## src/rtl/cordic_cos_core.sv

```systemverilog
// Iterative CORDIC rotation engine: cos(theta) for theta in [0, 1] rad, Q1.20 in and out.
// One micro-rotation per enabled cycle; start/done handshake gated by clk_en.
module cordic_cos_core #(
  parameter int unsigned ITERATIONS = 16,
  parameter int unsigned IW         = 24
) (
  input  logic        clock,
  input  logic        reset,
  input  logic        clk_en,
  input  logic        start,
  input  logic [20:0] dataa,
  output logic [20:0] result,
  output logic        done
);

  localparam int unsigned CW = 5;

  localparam logic signed [IW-1:0] K_INIT = IW'(32'sh0009_B74F);
  localparam logic signed [IW-1:0] ONE_IW = IW'(32'sh0010_0000);
  localparam logic        [20:0]   ONE_Q  = 21'h10_0000;

  typedef enum logic [1:0] {
    IDLE,
    ITER,
    FINISH
  } state_t;

  state_t r_state;
  state_t w_state_nxt;

  logic signed [IW-1:0] r_x;
  logic signed [IW-1:0] r_y;
  logic signed [IW-1:0] r_z;
  logic        [CW-1:0] r_i;
  logic        [20:0]   r_result;
  logic                 r_done;

  logic                 w_accept;
  logic                 w_iter;
  logic                 w_finish;
  logic        [20:0]   w_angle;
  logic signed [IW-1:0] w_z_load;
  logic signed [IW-1:0] w_x_sh;
  logic signed [IW-1:0] w_y_sh;
  logic signed [IW-1:0] w_atan;
  logic signed [IW-1:0] w_x_rot;
  logic signed [IW-1:0] w_y_rot;
  logic signed [IW-1:0] w_z_rot;
  logic        [20:0]   w_sat;

  // round(atan(2^-i) * 2^20) for i = 0..19
  function automatic logic signed [IW-1:0] atan_entry(input logic [CW-1:0] idx);
    logic [20:0] v;
    case (idx)
      5'd0:    v = 21'h0C_90FE;
      5'd1:    v = 21'h07_6B1A;
      5'd2:    v = 21'h03_EB6F;
      5'd3:    v = 21'h01_FD5C;
      5'd4:    v = 21'h00_FFAB;
      5'd5:    v = 21'h00_7FF5;
      5'd6:    v = 21'h00_3FFF;
      5'd7:    v = 21'h00_2000;
      5'd8:    v = 21'h00_1000;
      5'd9:    v = 21'h00_0800;
      5'd10:   v = 21'h00_0400;
      5'd11:   v = 21'h00_0200;
      5'd12:   v = 21'h00_0100;
      5'd13:   v = 21'h00_0080;
      5'd14:   v = 21'h00_0040;
      5'd15:   v = 21'h00_0020;
      5'd16:   v = 21'h00_0010;
      5'd17:   v = 21'h00_0008;
      5'd18:   v = 21'h00_0004;
      5'd19:   v = 21'h00_0002;
      default: v = '0;
    endcase
    return $signed({{(IW-21){1'b0}}, v});
  endfunction

  // State register: reset overrides clk_en, clk_en low freezes the FSM
  always_ff @(posedge clock) begin
    if (reset) begin
      r_state <= IDLE;
    end else if (clk_en) begin
      r_state <= w_state_nxt;
    end
  end

  // Next-state logic
  always_comb begin
    w_state_nxt = r_state;
    case (r_state)
      IDLE:    if (start) w_state_nxt = ITER;
      ITER:    if (r_i == CW'(ITERATIONS - 1)) w_state_nxt = FINISH;
      FINISH:  w_state_nxt = IDLE;
      default: w_state_nxt = IDLE;
    endcase
  end

  // Output/control decode plus the combinational rotation and saturation datapath
  always_comb begin
    w_accept = (r_state == IDLE) && start;
    w_iter   = (r_state == ITER);
    w_finish = (r_state == FINISH);

    w_angle  = (dataa > ONE_Q) ? ONE_Q : dataa;
    w_z_load = $signed({{(IW-21){1'b0}}, w_angle});

    w_x_sh = r_x >>> r_i;
    w_y_sh = r_y >>> r_i;
    w_atan = atan_entry(r_i);

    if (!r_z[IW-1]) begin
      w_x_rot = r_x - w_y_sh;
      w_y_rot = r_y + w_x_sh;
      w_z_rot = r_z - w_atan;
    end else begin
      w_x_rot = r_x + w_y_sh;
      w_y_rot = r_y - w_x_sh;
      w_z_rot = r_z + w_atan;
    end

    if (r_x[IW-1]) begin
      w_sat = '0;
    end else if (r_x > ONE_IW) begin
      w_sat = ONE_Q;
    end else begin
      w_sat = r_x[20:0];
    end
  end

  // Datapath and iteration counter: load on accept, rotate while iterating
  always_ff @(posedge clock) begin
    if (reset) begin
      r_x <= '0;
      r_y <= '0;
      r_z <= '0;
      r_i <= '0;
    end else if (clk_en) begin
      if (w_accept) begin
        r_x <= K_INIT;
        r_y <= '0;
        r_z <= w_z_load;
        r_i <= '0;
      end else if (w_iter) begin
        r_x <= w_x_rot;
        r_y <= w_y_rot;
        r_z <= w_z_rot;
        r_i <= r_i + CW'(1);
      end
    end
  end

  // Result capture and one-cycle done pulse, both leaving FINISH together
  always_ff @(posedge clock) begin
    if (reset) begin
      r_result <= '0;
      r_done   <= 1'b0;
    end else if (clk_en) begin
      r_done <= w_finish;
      if (w_finish) begin
        r_result <= w_sat;
      end
    end
  end

  assign result = r_result;
  assign done   = r_done;

endmodule

```

## config.mk

```make
export PLATFORM = ihp-sg13g2
export DESIGN_NAME = cordic_cos_core
export DESIGN_NICKNAME = d
export VERILOG_FILES = /design/src/rtl/cordic_cos_core.sv
export SDC_FILE = /design/constraint.sdc
export NUM_CORES = 1
export LEC_CHECK = 0
export BUFFER_PORTS_ARGS = -buffer_cell sg13g2_buf_2
export CAP_MARGIN = 20
export CORE_MARGIN = 24
export CORE_UTILIZATION = 35
export CTS_CLUSTER_SIZE = 6
export DETAILED_ROUTE_END_ITERATION = 8
export HOLD_SLACK_MARGIN = 0.06
export PLACE_DENSITY = 0.51
export SLEW_MARGIN = 40
export SYNTH_ARGS = -nofsm -noshare
export SYNTH_HDL_FRONTEND = slang
export SYNTH_SLANG_ARGS = --single-unit
```

## constraint.sdc

```tcl
create_clock -name clock -period 9.7 [get_ports clock]
set_input_delay 0.97 -clock clock [delete_from_list [all_inputs] [get_ports clock]]
set_output_delay 0.97 -clock clock [all_outputs]
set_load 0.02 [all_outputs]
```

==> out/qor.yml, run 1 <==
critical_path:
  cpMostUsedCell: "buf_1"
  critPathRequiredTime_ns: 9.97
  cp_num_buf_inv: 5
  crit_family: "compound AO/OA/AOI/OAI gates"
  worstSetupEndpointType: "flip-flop"
  max_stage_delay_ns: 0.44
  startpoint_type: "flip-flop"
  cp_max_fo: 8
  cp_data_arrival_time_ns: 5.82
  worstSetupPathType: "flip-flop to flip-flop"
  cp_slowest_cell: "nand4_1"
cts:
  cts_buffer_depth: 3
  postCtsSetupBuffers: 0
  cts_sinks: 121
  cts_inserted_buffers: 49
  cts_tree: "built"
  htreeDepth: 5
  path_clk_slew_ns: 0.03
  post_cts.resized_instances: 0
  holdBufCountCts: 0
  root_buffer: "buf_8"
  clock_latency_ns: 0.40
synthesis:
  yosys_warnings: 1
  syn_inst: 2007
  synthFlopType: "dfrbpq_1"
  syn_area_um2: 25880
  synth_top_area_share_pct: 22.91
  synthSimpleGateAreaFrac_pct: 28.09
  yosysSeqAreaShare_pct: 22.91
  yosys_register_bits: 121
  synth_comb_area_leader: "simple AND/OR/NAND/NOR gates"
  yosys.area.top_type: "dfrbpq_1"
  synthTopCellsByArea: "dfrbpq_1 23%, nor2_1 6.8%, mux4_1 6.5%, o21ai_1 5.8%, mux2_1 5.6%"
  syn_avg_cell_area_um2: 12.89
  synth_compound_area_share_pct: 18.80
  synth_mux_area_share_pct: 12.09
  synth_xor_xnor_area_share_pct: 7.013
  yosysUniqueCellTypes: 40
finish:
  n_fill_cell: 4762
  antenna_cells: 0
  layout.area.seq_um2: 5928
  layout.nets: 2148
  multi_input_area_um2: 17080
  area_delta_synth_final_pct: 6.262
  drive_gt1_share_pct: 5.075
timing:
  finClkSkew_ns: 0.02784
  slew_headroom_pct: 76.55
  worst_pin_slew_ns: 0.5880
  period_needed_ns: 5.559
  fin_crit_sh_pct: 57.31
  timing.hold.ws_ns: 0.3136
  hold_viol: 0
  tns_ns: 0
  rsz0062_at_grt: "false"
  max_freq_mhz: 179.9
  setup_viol: 0
  slew_violations: 0
  drv_fanout: 1
worst_hold_path:
  min_path_type: "flip-flop to flip-flop"
route:
  drt-initial-drc-count: 878
  avgRoutedWirePerCell_um: 30.12
  drt_first_pass_iters: 5
  num_vias: 14374
  final_antenna_net_count: 0
  post-route-drc-count: 0
  vias_per_cell: 6.755
  wirelength_mm: 64.10
global_routing:
  grt_max_degree: 17
  grt_pass1_vias: 14290
  grt_pass1_wl_mm: 98.27
  metal2_usage_pct: 18.41
  metal4_usage_pct: 0.2895
  grt_use_total_pct: 8.123
  overflow: 0
  top_usage_layer: "Metal2"
  antenna_found_initial: 0
  grtUsagemetal3_pct: 14.06
power:
  irDropWorstVdd_mv: 1.780
  leakagePower_nw: 2949
  power_density_nw_per_um2: 78.33
place:
  dp_hpwl_mm: 50.46
  routabilityCongestion: 0.5270
  io_buffers: 46
floorplanning:
  n_tap_cell: 0
  start_util_pct: 35.49
  boundaryPins: 47
  dieWidth_um: 319.9
  num_rows: 71
  dieArea_um2: 102300
  core_um2: 72910
  fp.dieH_um: 319.9
status:
  violations: "fanout limit"
  outcome: "complete, but fails checks"
run:
  drv_cap: 0
flip-flops by register name, summed over array words and instances, names as in the netlist:
name and count:
w_atan 20, r_state 2, r_i 5, done 1, r_y 24, r_z 24, r_x 24, result 21
worst register-to-register path, stage delays in order (launching register included):
cell and delay [ns]:
dfrbpq_1 0.29, buf_1 0.22, buf_1 0.19, buf_1 0.26
buf_1 0.28, mux4_1 0.30, mux2_1 0.21, mux4_1 0.26
nor4_2 0.25, and3_1 0.24, buf_1 0.20, nand4_1 0.44
o21ai_1 0.21, xnor2_1 0.23, nor4_1 0.20, nor3_1 0.08
a221oi_1 0.09, o21ai_1 0.13, a22oi_1 0.18, o21ai_1 0.14
a221oi_1 0.31, o21ai_1 0.14, a221oi_1 0.21, xnor2_1 0.15
a21o_1 0.13, a21o_1 0.10
final cells by class:
type                            count  area share, %
Clock buffer                       49          5.471
Clock inverter                      7         0.1386
Multi-Input combinational cell   1539          62.10
Tie cell                          121          3.194
Inverter                           69          1.373
Timing Repair Buffer              222          6.163
Sequential cell                   121          21.56
worst paths after layout:
check	from	slack, ns	depth (start not counted)	end
setup / recovery	r_i[1]	4.14	25	r_x[22]
hold / removal	r_z[8]	0.31	2	r_z[8]
setup reg to reg	r_i[1]	4.14	25	r_x[22]
hold reg to reg	r_z[8]	0.31	2	r_z[8]
stage by stage:
step | setup slack, ns | util (%) | area, um^2 | instances | power, W
after floorplan | 6.005 | - | 26750 | 2127 | 0.001326
after global placement | 4.237 | 35.59 | 25950 | 2072 | 0.001427
after detailed placement | 4.221 | 35.59 | 25950 | 2072 | 0.001434
after CTS | 4.184 | 37.71 | 27500 | 2128 | 0.002155
after global routing | 3.580 | 37.71 | 27500 | 2128 | 0.002276
final | 4.141 | 37.71 | 27500 | 2128 | 0.002154
synth_stat cells, types with 2 or more instances:
cell type  count
buf_1        199
buf_4         19
buf_8         11
xnor2_1       94
nand4_1       29
or3_1         15
a22oi_1       72
a21oi_2        2
mux2_1        80
nand3_1       52
and2_1        54
inv_1         68
mux4_1        44
buf_16         2
a221oi_1      58
nor2b_1       25
nand2_1      134
nor2_2         2
nand3b_1      16
o21ai_1      165
nor4_1        32
nor3_1        90
nand2b_1      45
a21o_1        45
or4_1          6
a21oi_1      126
buf_2         46
nor2_1       244
xor2_1        31
dfrbpq_1     121
or2_1         31
and3_1        24
nor4_2         4
and4_1        15
layer usage:
layer / routed length, um / vias to the layer above / share of wire [%]
Metal3: 30420 / 391 / 47
Metal1: - / 7232 / -
Metal4: 2583 / 18 / 4.0
Metal5: 350 / - / 0.55
Metal2: 30750 / 6733 / 48
kinds of logic (layout without fill, tap and decap cells):
logic type,after synthesis,count (layout)
other cells,1,121
flops,121,121
xor+xnor,125,125
mux,124,124
simple gates,822,822
buf+inv,346,347
compound gates,468,468
cell usage in the layout, fill, tap and decap left out, types with 31 or more instances in the layout:
cell type / count
nand2_1: 134
nand2b_1: 45
xor2_1: 31
nor3_1: 90
inv_1: 75
tiehi: 121
o21ai_1: 165
and2_1: 54
a21oi_1: 126
or2_1: 31
buf_2: 46
nor2_1: 244
mux4_1: 44
nand3_1: 52
a21o_1: 45
mux2_1: 80
a22oi_1: 72
buf_8: 33
dfrbpq_1: 121
buf_1: 176
a221oi_1: 58
xnor2_1: 94
nor4_1: 32
report_power, final:
part | switching, W | total (W) | internal, W
combinational | 0.000416 | 0.000704 | 0.000288
clock | 0.000218 | 0.000712 | 0.000491
sequential | 0.0000268 | 0.000738 | 0.000711
total | 0.000660 | 0.00215 | 0.00149
Power figures use the tool's default switching activity.
==> inputs of run 2 (changes only) <==
--- a/config.mk
+++ b/config.mk
@@ -5,6 +5,7 @@
 export SDC_FILE = /design/constraint.sdc
 export NUM_CORES = 1
 export LEC_CHECK = 0
+export ABC_AREA = 1
 export BUFFER_PORTS_ARGS = -buffer_cell sg13g2_buf_2
 export CAP_MARGIN = 20
 export CORE_MARGIN = 24
@@ -12,7 +13,7 @@
 export CTS_CLUSTER_SIZE = 6
 export DETAILED_ROUTE_END_ITERATION = 8
 export HOLD_SLACK_MARGIN = 0.06
-export PLACE_DENSITY = 0.51
+export PLACE_DENSITY = 0.54
 export SLEW_MARGIN = 40
 export SYNTH_ARGS = -nofsm -noshare
 export SYNTH_HDL_FRONTEND = slang
==> constraint.sdc (replaced) <==
create_clock -name clock -period 4.9 [get_ports clock]
set_input_delay 0.49 -clock clock [delete_from_list [all_inputs] [get_ports clock]]
set_output_delay 0.49 -clock clock [all_outputs]
set_load 0.02 [all_outputs]
==> run 2 against run 1 <==
  * The run still ends with fanout limit unresolved
  * Worst setup slack worse by 3.5 ns
  * Combinational power is 52% higher
  * Clock power increased by 95%
  * Core utilization is essentially flat
  * Register-to-register slack lost 3.5 ns
  * Routed wire length is 23% lower
  * Total power is 82% higher
  * Critical endpoint unchanged
  * Largest cell class unchanged
==> out/qor.yml, run 2 <==
status:
  outcome: "complete, but fails checks"
  violations: "fanout limit"
cts:
  cts_inserted_buffers: 49  # unchanged
  post_cts.resized_instances: 0  # unchanged
  cts_tree: "built"
  clock_latency_ns: 0.39  # about the same
  postCtsSetupBuffers: 0  # unchanged
  cts_buffer_depth: 3  # unchanged
  holdBufCountCts: 0  # unchanged
  path_clk_slew_ns: 0.04  # about the same
  root_buffer: "buf_8"
  cts_sinks: 121  # unchanged
  htreeDepth: 5  # unchanged
synthesis:
  syn_inst: 1890  # -5.8%
  yosysSeqAreaShare_pct: 26.61  # +3.7 points
  yosysMostFrequentCell: "nand2_1"
  yosys_warnings: 1  # unchanged
  syn_area_um2: 22280  # -14%
  yosys_register_bits: 121  # unchanged
  netlist_top_cells_count: "437 x nand2_1, 208 x a21oi_1, 174 x inv_1"
  synth_top_area_share_pct: 26.61  # +3.7 points
  synthFlopType: "dfrbpq_1"
  yosysUniqueCellTypes: 39  # -2.5%
  syn_avg_cell_area_um2: 11.79  # -8.6%
  synthTopCellsByArea: "dfrbpq_1 27%, nand2_1 14%, a21oi_1 8.5%, nand3_1 6.7%, o21ai_1 5.3%"
  yosys.area.top_type: "dfrbpq_1"
place:
  dp_slack_ns: 0.7075  # -3.514 ns
  io_buffers: 46  # unchanged
  routabilityCongestion: 0.4948  # -6.1%
  dp_hpwl_mm: 40.12  # -20%
  place_area_um2: 22170  # -15%
floorplanning:
  num_rows: 66  # -7.0%
  dieArea_um2: 90180  # -12%
  n_tap_cell: 0  # unchanged
  boundaryPins: 47  # unchanged
  core_um2: 62870  # -14%
  fp.dieH_um: 300.3  # -6.1%
  start_util_pct: 35.44  # -0.050 points
  dieWidth_um: 300.3  # -6.1%
finish:
  post-route-util_pct: 37.72  # about the same
  drive_gt1_share_pct: 8.013  # +2.9 points
  final_design_area_no_fill_um2: 23710  # -14%
  layout.nets: 2104  # -2.0%
  mostFrequentLayoutCell: "nand2_1"
  top_regs: "r_x: 24 flops, r_y: 24 flops, r_z: 24 flops"
  n_fill_cell: 4267  # -10%
  area_delta_synth_final_pct: 6.442
  antenna_cells: 0  # unchanged
  layout_common_cells: "437 x nand2_1, 208 x a21oi_1, 181 x inv_1"
power:
  leakagePower_nw: 2517  # -15%
  power_density_nw_per_um2: 165.1  # +110%
  irDropWorstVdd_mv: 3.431  # +93%
timing:
  worst_pin_slew_ns: 0.5717  # -0.01630 ns
  hold_viol: 0  # unchanged
  setup_viol: 0  # unchanged
  slew_violations: 0  # unchanged
  tns_ns: 0  # unchanged
  slew_headroom_pct: 77.20  # +0.65 points
  period_needed_ns: 4.253  # -1.306 ns
  fin_crit_sh_pct: 86.79  # +29 points
  timing.hold.ws_ns: 0.3068  # -0.006808 ns
  drv_fanout: 1  # unchanged
  rsz0062_at_grt: "false"
  setup_ws_ns: 0.6475  # -3.494 ns
  max_freq_mhz: 235.2  # +31%
  finClkSkew_ns: 0.01757  # -0.01027 ns
global_routing:
  grt_max_degree: 17  # unchanged
  grt_pass1_wl_mm: 77.04  # -22%
  grt_pass1_vias: 11871  # -17%
  grt_use_total_pct: 7.238  # -0.89 points
  antenna_found_initial: 0  # unchanged
  overflow: 0  # unchanged
route:
  drt_first_pass_iters: 4  # -1
  num_vias: 12216  # -15%
  avgRoutedWirePerCell_um: 23.60  # -22%
  vias_per_cell: 5.862  # -13%
  post-route-drc-count: 0  # unchanged
  drt-initial-drc-count: 654  # -26%
  wirelength_mm: 49.17  # -23%
  final_antenna_net_count: 0  # unchanged
critical_path:
  worstSetupEndpointType: "flip-flop"
  rrSetupSlack_ns: 0.65  # -3.49 ns
  cp_slowest_cell: "dfrbpq_1"
  cp_data_arrival_time_ns: 4.50  # -1.32 ns
  cp_max_fo: 8  # unchanged
  critPathRequiredTime_ns: 5.15  # -4.82 ns
  startpoint_type: "flip-flop"
  worstSetupPathType: "flip-flop to flip-flop"
  max_stage_delay_ns: 0.34  # -0.10 ns
  cpMostUsedCell: "nand2_1"
worst_hold_path:
  min_path_type: "flip-flop to flip-flop"
run:
  drv_cap: 0  # unchanged
==> run 2: critical path, delay by kind of cell (launching register included) <==
family | cells | cell delay [ns]
AO/OA/AOI/OAI | 7 | 0.62
buffers and inverters | 4 | 0.87
flip-flops | 1 | 0.34
AND/OR/NAND/NOR | 29 | 2.27
==> run 2: final timing paths <==
path                            cells after the start   start       to
worst min register to register                      2  r_y[1]   r_y[1]
worst max register to register                     40  r_i[0]  r_x[22]
worst min-delay path                                2  r_y[1]   r_y[1]
worst max-delay path                               40  r_i[0]  r_x[22]
==> run 2: cell families (layout without fill, tap and decap cells) <==
group | Yosys count | after routing | synth area share, %
mux | 4 | 4 | 0.3339
compound gates | 400 | 400 | 17.55
buf+inv | 328 | 402 | 14.86
xor+xnor | 84 | 84 | 5.473
flops | 121 | 121 | 26.61
simple gates | 952 | 952 | 35.14
other cells | 1 | 121 | 0.03258
==> run 2: metrics by stage <==
step | total power (W) | std cells
after global placement | 0.002511 | 2028
final | 0.003916 | 2084
after global routing | 0.004148 | 2084
after CTS | 0.003939 | 2084
after floorplan | 0.002374 | 2010
after detailed placement | 0.002523 | 2028
==> run 2: routing by layer <==
layer	GRT usage (%)	up-vias	wire, um
Metal5	0	-	4
Metal4	0.1240	2	1736
Metal3	11.39	278	20960
Metal2	18.10	5458	26470
Metal1	-	6478	-
==> run 2: layout make-up <==
cell class                      instances  area [um^2]  area share [%]
Tie cell                              121        878.2           3.703
Timing Repair Buffer                  159         1239           5.226
Multi-Input combinational cell       1440        13030           54.96
Clock inverter                          7        38.10          0.1607
Sequential cell                       121         5928           25.00
Clock buffer                           49         1504           6.343
Inverter                              187         1094           4.614
==> run 2: power by group <==
group          total (W)  switching, W  internal (W)
Combinational    0.00107      0.000641      0.000427
Sequential       0.00145     0.0000465       0.00141
Clock            0.00139      0.000419      0.000972
==> inputs of run 3 (changes only) <==
--- a/config.mk
+++ b/config.mk
@@ -5,15 +5,17 @@
 export SDC_FILE = /design/constraint.sdc
 export NUM_CORES = 1
 export LEC_CHECK = 0
-export ABC_AREA = 1
 export BUFFER_PORTS_ARGS = -buffer_cell sg13g2_buf_2
 export CAP_MARGIN = 20
+export CELL_PAD_IN_SITES_DETAIL_PLACEMENT = 1
+export CELL_PAD_IN_SITES_GLOBAL_PLACEMENT = 1
 export CORE_MARGIN = 24
 export CORE_UTILIZATION = 35
 export CTS_CLUSTER_SIZE = 6
 export DETAILED_ROUTE_END_ITERATION = 8
 export HOLD_SLACK_MARGIN = 0.06
-export PLACE_DENSITY = 0.54
+export PLACE_DENSITY = 0.65
+export SKIP_CTS_REPAIR_TIMING = 1
 export SLEW_MARGIN = 40
 export SYNTH_ARGS = -nofsm -noshare
 export SYNTH_HDL_FRONTEND = slang
==> run 3 against run 2 <==
  * The run still ends with fanout limit unresolved
  * Sequential share of layout area shrank 3.7 points
  * Largest cell class unchanged
  * Clock skew grew 0.0079 ns
  * Largest power group unchanged
  * Via count grew 20%
  * Clock power is essentially flat
  * Global-route usage grew 1.4 points
  * Cell count grew 3.8%
  * Register-to-register slack lost 0.33 ns
  * First-iteration DRC count grew 32%
  * Worst setup slack lost 0.33 ns
==> out/qor.yml, run 3 (synthesis results as in run 1) <==
floorplanning:
  n_tap_cell: 0  # unchanged
  num_rows: 71  # +7.6%
  core_um2: 72910  # +16%
  fp.dieH_um: 319.9  # +6.5%
  dieWidth_um: 319.9  # +6.5%
  start_util_pct: 35.49  # +0.050 points
  boundaryPins: 47  # unchanged
  dieArea_um2: 102300  # +13%
critical_path:
  cp_max_fo: 8  # unchanged
  cp_num_buf_inv: 6  # +2
  crit_family: "compound AO/OA/AOI/OAI gates"
  reg2regPathDepth: 26  # -35%
  rrSetupSlack_ns: 0.32  # -0.33 ns
  startpoint_type: "flip-flop"
  cp_data_arrival_time_ns: 4.84  # +0.34 ns
  worstSetupEndpointType: "flip-flop"
  cp_slowest_cell: "dfrbpq_1"
  cp.depth: 26  # -35%
  worstSetupPathType: "flip-flop to flip-flop"
  critPathRequiredTime_ns: 5.15  # about the same
  cpMostUsedCell: "a221oi_1"
  max_stage_delay_ns: 0.27  # -0.07 ns
route:
  final_antenna_net_count: 0  # unchanged
  drt-initial-drc-count: 861  # +32%
  drt_first_pass_iters: 8  # +4
  avgRoutedWirePerCell_um: 31.46  # +33%
  wirelength_mm: 68.08  # +38%
  vias_per_cell: 6.761  # +15%
  post-route-drc-count: 0  # unchanged
  num_vias: 14630  # +20%
finish:
  drive_gt1_share_pct: 5.776  # -2.2 points
  multi_input_area_um2: 17090  # +31%
  layout.nets: 2184  # +3.8%
  antenna_cells: 0  # unchanged
  post-route-util_pct: 38.17  # +0.45 points
  n_fill_cell: 5474  # +28%
  area_delta_synth_final_pct: 7.552
  mostFrequentLayoutCell: "nor2_1"
  layout_common_cells: "244 x nor2_1, 198 x buf_1, 165 x o21ai_1"
  top_regs: "r_x: 24 flops, r_y: 24 flops, r_z: 24 flops"
  layout.area.seq_um2: 5929  # about the same
  final_design_area_no_fill_um2: 27830  # +17%
status:
  outcome: "complete, but fails checks"
  violations: "fanout limit"
global_routing:
  grt_max_degree: 17  # unchanged
  grt_pass1_vias: 14945  # +26%
  grt_pass1_wl_mm: 105.1  # +36%
  antenna_found_initial: 0  # unchanged
  grt_use_total_pct: 8.603  # +1.4 points
  overflow: 0  # unchanged
place:
  dp_hpwl_mm: 54.55  # +36%
  routabilityCongestion: 0.5133  # +3.7%
  io_buffers: 46  # unchanged
  place_area_um2: 26090  # +18%
timing:
  finClkSkew_ns: 0.02548  # +0.007913 ns
  slew_violations: 0  # unchanged
  setup_viol: 0  # unchanged
  fin_crit_sh_pct: 93.57  # +6.8 points
  hold_viol: 0  # unchanged
  worst_pin_slew_ns: 0.5507  # -0.02105 ns
  period_needed_ns: 4.585  # +0.3324 ns
  slew_headroom_pct: 78.04  # +0.84 points
  timing.hold.ws_ns: 0.3146  # +0.007776 ns
  drv_fanout: 1  # unchanged
  max_freq_mhz: 218.1  # -7.3%
worst_hold_path:
  min_path_type: "flip-flop to flip-flop"
  whs_path_depth: 2  # unchanged
power:
  leakagePower_nw: 2723  # +8.2%
  irDropWorstVdd_mv: 3.908  # +14%
  power_density_nw_per_um2: 154.8  # -6.3%
cts:
  cts_inserted_buffers: 49  # unchanged
  htreeDepth: 5  # unchanged
  cts_sinks: 121  # unchanged
  clock_latency_ns: 0.39  # about the same
  cts_buffer_depth: 3  # unchanged
  root_buffer: "buf_8"
  path_clk_slew_ns: 0.03  # about the same
  cts_tree: "built"
run:
  drv_cap: 0  # unchanged
[run 3: path summary, 6_finish.rpt]
| check | startpoint | end |
|---|---|---|
| worst min-delay path | r_z[8] | r_z[8] |
| worst min register to register | r_z[8] | r_z[8] |
| worst max-delay path | r_i[1] | r_x[22] |
| worst max register to register | r_i[1] | r_x[22] |
[run 3: cell type report]
cell class | count | area share [%]
clock inverter | 7 | 0.1369
timing repair buffer | 258 | 7.243
multi-input combinational | 1539 | 61.40
clock buffer | 49 | 5.405
sequential | 121 | 21.31
tie | 121 | 3.156
inverter | 69 | 1.356
[run 3: metrics by stage]
stage / setup TNS [ns] / std cells / worst slack [ns] / total power (W)
2_1_floorplan: 0 / 2127 / 1.205 / 0.002625
3_5_place_dp: 0 / 2086 / 0.07375 / 0.002882
6_report: 0 / 2164 / 0.3151 / 0.004308
4_1_cts: 0 / 2142 / 0.02070 / 0.004297
3_3_place_gp: 0 / 2086 / 0.2774 / 0.002844
5_1_grt: -0.02379 / 2164 / -0.02379 / 0.004553
[run 3: metal layers]
| metal | routed length (um) | vias to the layer above | part of all wire (%) | GRT usage, % |
|---|---|---|---|---|
| Metal1 | - | 7321 | - | - |
| Metal2 | 34550 | 6965 | 51 | 20.68 |
| Metal3 | 31280 | 344 | 46 | 14.24 |
| Metal5 | 0 | - | 0 | 0 |
| Metal4 | 2246 | 0 | 3.3 | 0.1199 |
[run 3: worst min-delay path: stages, from the launching register on]
cell and delay, ns:
dfrbpq_1 0.18, nor2_1 0.06, nor3_1 0.04
[run 3: power breakdown]
| part | internal, W | switching [W] | total, W |
|---|---|---|---|
| registers | 0.00141 | 0.0000673 | 0.00148 |
| logic | 0.000589 | 0.000850 | 0.00144 |
| clock network | 0.000972 | 0.000418 | 0.00139 |
| total | 0.00297 | 0.00134 | 0.00431 |
